[src/rtl/lcd_pio_strobe.sv]
// ----------------------------------------------------------------------------
// lcd_pio_strobe
//
// Avalon-MM output port for character-LCD buses. It provides atomic bit
// set/clear and a hardware enable-strobe sequencer. Software loads the
// data/RS/RW bits and launches E with a single CTRL write. The block then
// times setup, pulse and hold on its own.
//
// Optional feature macro: LCD_PIO_IRQ_EN
//   When defined, an irq output is added. It is a level copy of the done
//   flag. When it is undefined, there is no irq port and software polls
//   CTRL.done instead.
//
// Ports
//   clk         in   1           system clock
//   reset       in   1           synchronous, active-high reset
//   address     in   2           register select (0 DATA, 1 CTRL, 2 OUTSET, 3 OUTCLEAR)
//   chipselect  in   1           Avalon slave select
//   write_n     in   1           active-low write strobe
//   writedata   in   32          write data
//   readdata    out  32          combinational read data, zero-extended
//   out_port    out  DATA_WIDTH  LCD pins
//   busy        out  1           strobe sequence in progress
//   irq         out  1           sequence-done interrupt (LCD_PIO_IRQ_EN only)
// ----------------------------------------------------------------------------
module lcd_pio_strobe #(
    parameter int DATA_WIDTH   = 12,
    parameter int E_BIT        = 10,
    parameter int SETUP_CYCLES = 4,
    parameter int PULSE_CYCLES = 25,
    parameter int HOLD_CYCLES  = 25
) (
    input  logic                  clk,
    input  logic                  reset,
    input  logic [1:0]            address,
    input  logic                  chipselect,
    input  logic                  write_n,
    input  logic [31:0]           writedata,
    output logic [31:0]           readdata,
    output logic [DATA_WIDTH-1:0] out_port,
    output logic                  busy
`ifdef LCD_PIO_IRQ_EN
    ,
    output logic                  irq
`endif
);

    localparam int MAX_A   = (SETUP_CYCLES > PULSE_CYCLES) ? SETUP_CYCLES : PULSE_CYCLES;
    localparam int MAX_CYC = (MAX_A > HOLD_CYCLES) ? MAX_A : HOLD_CYCLES;
    localparam int CW      = $clog2(MAX_CYC) + 1;

    localparam logic [CW-1:0] SETUP_LD = CW'(SETUP_CYCLES - 1);
    localparam logic [CW-1:0] PULSE_LD = CW'(PULSE_CYCLES - 1);
    localparam logic [CW-1:0] HOLD_LD  = CW'(HOLD_CYCLES - 1);

    localparam logic [DATA_WIDTH-1:0] E_MASK = DATA_WIDTH'(1) << E_BIT;

    typedef enum logic [1:0] {
        ST_IDLE  = 2'd0,
        ST_SETUP = 2'd1,
        ST_PULSE = 2'd2,
        ST_HOLD  = 2'd3
    } state_t;

    state_t                  state_q;
    logic [CW-1:0]           cnt_q;
    logic [DATA_WIDTH-1:0]   data_q;
    logic [DATA_WIDTH-1:0]   data_d;
    logic                    done_q;
    logic                    overrun_q;

    logic                    wr;
    logic                    idle;
    logic                    ctrl_wr;
    logic                    flag_clear;
    logic                    start_req;
    logic                    hold_end;
    logic [DATA_WIDTH-1:0]   wdata;

    assign wr         = chipselect & ~write_n;
    assign idle       = (state_q == ST_IDLE);
    assign ctrl_wr    = wr && (address == 2'd1);
    // Bit 31 of a CTRL write selects "clear flags" instead of "start".
    assign flag_clear = ctrl_wr && writedata[31];
    assign start_req  = ctrl_wr && !writedata[31];
    assign hold_end   = (state_q == ST_HOLD) && (cnt_q == '0);
    assign wdata      = writedata[DATA_WIDTH-1:0];

    // Writedata bits above the port width (other than bit 31) carry no meaning.
    generate
        if (DATA_WIDTH < 31) begin : g_unused
            logic unused_bits;
            assign unused_bits = ^writedata[30:DATA_WIDTH];
        end
    endgenerate

    // Data register updates. Every data-changing write is blocked while a
    // strobe is running so the LCD bus stays stable around E.
    always_comb begin
        data_d = data_q;
        if (wr && idle) begin
            case (address)
                2'd0:    data_d = wdata;
                2'd1:    if (!writedata[31]) data_d = wdata & ~E_MASK;
                2'd2:    data_d = data_q | wdata;
                default: data_d = data_q & ~wdata;
            endcase
        end
    end

    // Sequencer. One down-counter is reloaded on every state change, so it
    // never wraps.
    always_ff @(posedge clk) begin
        if (reset) begin
            state_q   <= ST_IDLE;
            cnt_q     <= '0;
            data_q    <= '0;
            done_q    <= 1'b0;
            overrun_q <= 1'b0;
        end else begin
            data_q <= data_d;
            case (state_q)
                ST_IDLE: begin
                    if (start_req) begin
                        state_q <= ST_SETUP;
                        cnt_q   <= SETUP_LD;
                    end
                end
                ST_SETUP: begin
                    if (cnt_q == '0) begin
                        state_q <= ST_PULSE;
                        cnt_q   <= PULSE_LD;
                    end else begin
                        cnt_q <= cnt_q - 1'b1;
                    end
                end
                ST_PULSE: begin
                    if (cnt_q == '0) begin
                        state_q <= ST_HOLD;
                        cnt_q   <= HOLD_LD;
                    end else begin
                        cnt_q <= cnt_q - 1'b1;
                    end
                end
                default: begin
                    if (cnt_q == '0) begin
                        state_q <= ST_IDLE;
                    end else begin
                        cnt_q <= cnt_q - 1'b1;
                    end
                end
            endcase
            // When a set and a clear land on the same edge, the set wins.
            done_q    <= hold_end | (done_q & ~flag_clear);
            overrun_q <= (start_req & ~idle) | (overrun_q & ~flag_clear);
        end
    end

    assign busy = ~idle;

    // E follows the sequencer while busy. Otherwise it is an ordinary data bit.
    always_comb begin
        out_port = data_q;
        if (!idle) out_port[E_BIT] = (state_q == ST_PULSE);
    end

    always_comb begin
        readdata = 32'd0;
        case (address)
            2'd0:    readdata = 32'(data_q);
            2'd1:    readdata = {29'd0, overrun_q, done_q, busy};
            default: readdata = 32'd0;
        endcase
    end

`ifdef LCD_PIO_IRQ_EN
    assign irq = done_q;
`endif

endmodule
[config.mk]
export PLATFORM = ihp-sg13g2
export DESIGN_NAME = lcd_pio_strobe
export DESIGN_NICKNAME = d
export VERILOG_FILES = /design/src/rtl/lcd_pio_strobe.sv
export SDC_FILE = /design/constraint.sdc
export NUM_CORES = 1
export LEC_CHECK = 0
export BUFFER_PORTS_ARGS = -buffer_cell sg13g2_buf_2
export CORE_MARGIN = 22
export CORE_UTILIZATION = 30
export DETAILED_ROUTE_END_ITERATION = 7
export PLACE_DENSITY = 0.6
export SYNTH_ARGS = -nofsm -noshare
export SYNTH_HDL_FRONTEND = slang
export SYNTH_SLANG_ARGS = --single-unit
[constraint.sdc]
create_clock -name clk -period 2.2 [get_ports clk]
set_clock_uncertainty 0.1 [all_clocks]
set_input_delay 0.44 -clock clk [delete_from_list [all_inputs] [get_ports clk]]
set_output_delay 0.44 -clock clk [all_outputs]
set_load 0.02 [all_outputs]
==> results summary <==
The run finished with clean final reports. The combined area of all synthesized cells came out at 2570 um^2. The yosys synthesis warning count is 1. The slowest stage of the critical path is the sg13g2_buf_1 cell. The total stage count of the critical path came out at 5. The Metal4 wire length came out at 14 um.

The fmax is 645 MHz. The total power consumption of the routed design is 1.16 mW. In the global route stage, overall resource usage came out at 4.11%. The CTS clock-pin slew for the worst setup and hold paths is 40 ps. The remaining antenna violation count after routing came out at 0. The critical path in this run is classified as input port to output port. The kind of path behind the tightest hold check is flop to flop. The count of final setup violators came out at 0. The detail-routed net length per standard cell came out at 22.6 um.

Routability-driven placement finished with a final weighted congestion of 0.481. The number of standard cells after synthesis is 182. Entering global routing, the biggest net connects 9 pins. The maximum level of the CTS H-tree is 2. Counting instances, the worst hold path has a depth of 2. The count of buffering cells on the critical path with inverters included came out at 3. The total count of max-transition violations in the final report is 0.

The worst path uses 70.4% of the clock period. The buffers inserted during post-CTS setup optimization is 0. After detailed routing, the number of remaining DRC violations is 0.

The first global-routing pass estimated 8.17 mm of wire. The area of the die came out at 18600 um^2. The filler cell count came out at 569.

The die outline width came out at 137 um. For this design the ratio of total power to cell area is 384 nW/um^2. sg13g2_dfrbpq_1 takes more of the synthesized area than any other cell. The number of maximum-capacitance violations is 0. In the final layout, the multi-input gates occupy 1070 um^2.

The sequential share of power is 57.0%. The setup total negative slack came out at 0 ps. Traced cell by cell, the critical path runs through buf_2 -> nor2_1 -> buf_1 -> and2_1 -> buf_2. The share of the yosys chip area belonging to registers is 42.0%.

The critical-path maximum fanout came out at 8. The total of flip-flops plus latches after synthesis is 22. The total via count after detailed routing came out at 1212. The initial standard-cell utilization of the core is 30.7%. The number of well taps is 0. The total clock buffers created by CTS came out at 5.

The unique cell type count in the Yosys netlist came out at 29. The number of nets in the final layout is 280. The arrival time of data at the critical path endpoint came out at 1010 ps.

Compared with the post-synthesis result, the final layout area differs by 17.5%. Setup repair after global routing left no endpoint under its margin. The cell repeated most along the worst path is sg13g2_buf_2. For the worst flop-to-flop path, the logic depth is 6. Once the clock tree was built, the resizer swapped 0 gates to a different size.

The floorplan die height is 137 um. STA classifies the critical path endpoint as an output port. The remaining global-route overflow came out at 0. Ranked by total cell area, the synthesized netlist is headed by sg13g2_dfrbpq_1 42%, sg13g2_buf_1 9.0%, sg13g2_o21ai_1 7.1%, sg13g2_nor2_1 6.5%, sg13g2_a22oi_1 5.1%. Of the cells placed in the final design, the portion with a size suffix greater than 1 is 21.5%. The clock insertion delay at the later pin of the skew report came out at 190 ps.

The tightest slew margin relative to the limit came out at 89.3%. The number of hold buffers added after CTS came out at 0. The violation count after the first detailed-routing iteration came out at 79. The repair_antennas step left the layout with diodes totalling 0. The switching power share of the total came out at 28.4%. The worst-margin pin slew came out at 269 ps. The via density per instance is 5.01.

After detailed routing, the total wire length is 5.47 mm. The switching power is 329 uW. The smallest clock period supported by the final layout is computed as 1550 ps. The floorplan has 24 rows. TritonCTS built the clock tree. Once detailed placement completed, the half-perimeter wirelength came to 4.56 mm.

The detailed-router iteration count before antenna repair is 4. The number of max-fanout violations in the final report came out at 0. After detailed routing, the wire length on Metal2 is 3.17 mm. The startpoint type of the worst setup path is an input port. The leakage power is 341 nW. In the detailed route, the total length drawn on Metal3 is 2.29 mm.

Counting every sink on the clock net gives 22. The cell-internal power is 829 uW. Each instance of the synthesized netlist takes up on average 14.1 um^2. The clock network is responsible for 14.9% of the overall power. The area of the placeable core came out at 8360 um^2. In the synthesized netlist the dominant register cell turns out to be sg13g2_dfrbpq_1. The fraction of synthesized cell area taken by the top area cell type came out at 42.0%. The cell family contributing the most delay on the critical path is buffers and inverters.

The hold violation total from the final report is 0. The number of port buffers came out at 43. The library cell used as clock root buffer is sg13g2_buf_4.

The largest single stage delay on the critical path is 170 ps. The peak ir drop on the vdd network is 2800 uV. The number of global-route vias before repair came out at 1239. The logic gate share of total power came out at 28.1%. The number of placed I/O pins came out at 83. The required arrival time at the worst endpoint is 1660 ps. The clock passes through at most 2 buffers. The area taken by flip-flops and latches came out at 1080 um^2. The initial antenna violation count came to 0.
## cell type report
cell class / count / share of cell area [%]
Sequential cell: 22 / 35.7
Multi-Input combinational cell: 115 / 35.6
Timing Repair Buffer: 52 / 15.1
Tie cell: 42 / 10.1
Clock buffer: 5 / 2.41
Inverter: 4 / 0.722
Clock inverter: 2 / 0.361
## synth_stat cells (2+ instances only)
cell type / n
sg13g2_buf_8: 5
sg13g2_nand3b_1: 2
sg13g2_xor2_1: 2
sg13g2_nor2b_1: 4
sg13g2_buf_1: 32
sg13g2_nand2_1: 9
sg13g2_dfrbpq_1: 22
sg13g2_nand2b_1: 6
sg13g2_and2_1: 11
sg13g2_o21ai_1: 20
sg13g2_a21oi_1: 11
sg13g2_nor3_1: 3
sg13g2_inv_1: 4
sg13g2_or3_1: 2
sg13g2_a221oi_1: 2
sg13g2_a22oi_1: 12
sg13g2_nor2_1: 23
## path summary, 6_finish.rpt
kind              start          end  slack [ps]
max          address[1]  readdata[9]         650
min           overrun_q    overrun_q         190
max reg2reg  state_q[1]    data_q[1]         750
min reg2reg   overrun_q    overrun_q         190
## per-stage QoR
stage | util [%] | hold slack (ps) | cell area, um^2 | setup WS [ps] | instances
final | 36.1 | 190 | 3020 | 650 | 242
after global routing | 36.1 | 209 | 3020 | 557 | 242
after CTS | 36.1 | 196 | 3020 | 617 | 242
after detailed placement | 35.1 | 184 | 2930 | 537 | 235
after global placement | 35.1 | 182 | 2930 | 574 | 235
after floorplan | - | 162 | 2860 | 792 | 222
## state kept, by name, summed over array words and instances (netlist names)
register and flops:
state_q 2, data_q 12, cnt_q 6, done_q 1
overrun_q 1
## cells by family (layout without fill, tap and decap cells)
group	count (synthesis)	in the layout	share of synthesized area, %
simple gates	67	67	22.8
compound gates	45	45	17.2
buf+inv	43	63	15.6
xor+xnor	2	2	1.13
mux	1	1	0.778
flops	22	22	42.0
other cells	2	42	0.565
## power groups by stage
stage	logic [mW]	registers (mW)	clock network (mW)
floorplan	0.271	0.657	0
global placement	0.322	0.668	0
detailed placement	0.323	0.668	0
CTS	0.324	0.660	0.181
global route	0.367	0.668	0.195
finish	0.325	0.660	0.173
## cell usage in the layout (no fill, tap or decap), types with 9 or more instances in the layout
master	synthesis	routed
sg13g2_buf_2	0	43
sg13g2_nor2_1	23	23
sg13g2_dfrbpq_1	22	22
sg13g2_tiehi	1	22
sg13g2_o21ai_1	20	20
sg13g2_tielo	1	20
sg13g2_a22oi_1	12	12
sg13g2_and2_1	11	11
sg13g2_a21oi_1	11	11
sg13g2_nand2_1	9	9
sg13g2_buf_1	32	9
## per-layer routing
layer   part of all wire [%]  global-route usage, %
Metal2                    58                   11.1
Metal3                    42                   6.01
Metal4                  0.26                      0
Metal5                     0                      0
## tightest hold or removal path, stage by stage (launching register included)
cell and delay [ps]:
sg13g2_dfrbpq_1 180, sg13g2_a21oi_1 50, sg13g2_nor2b_1 30
(Power assumes the default switching activity.)
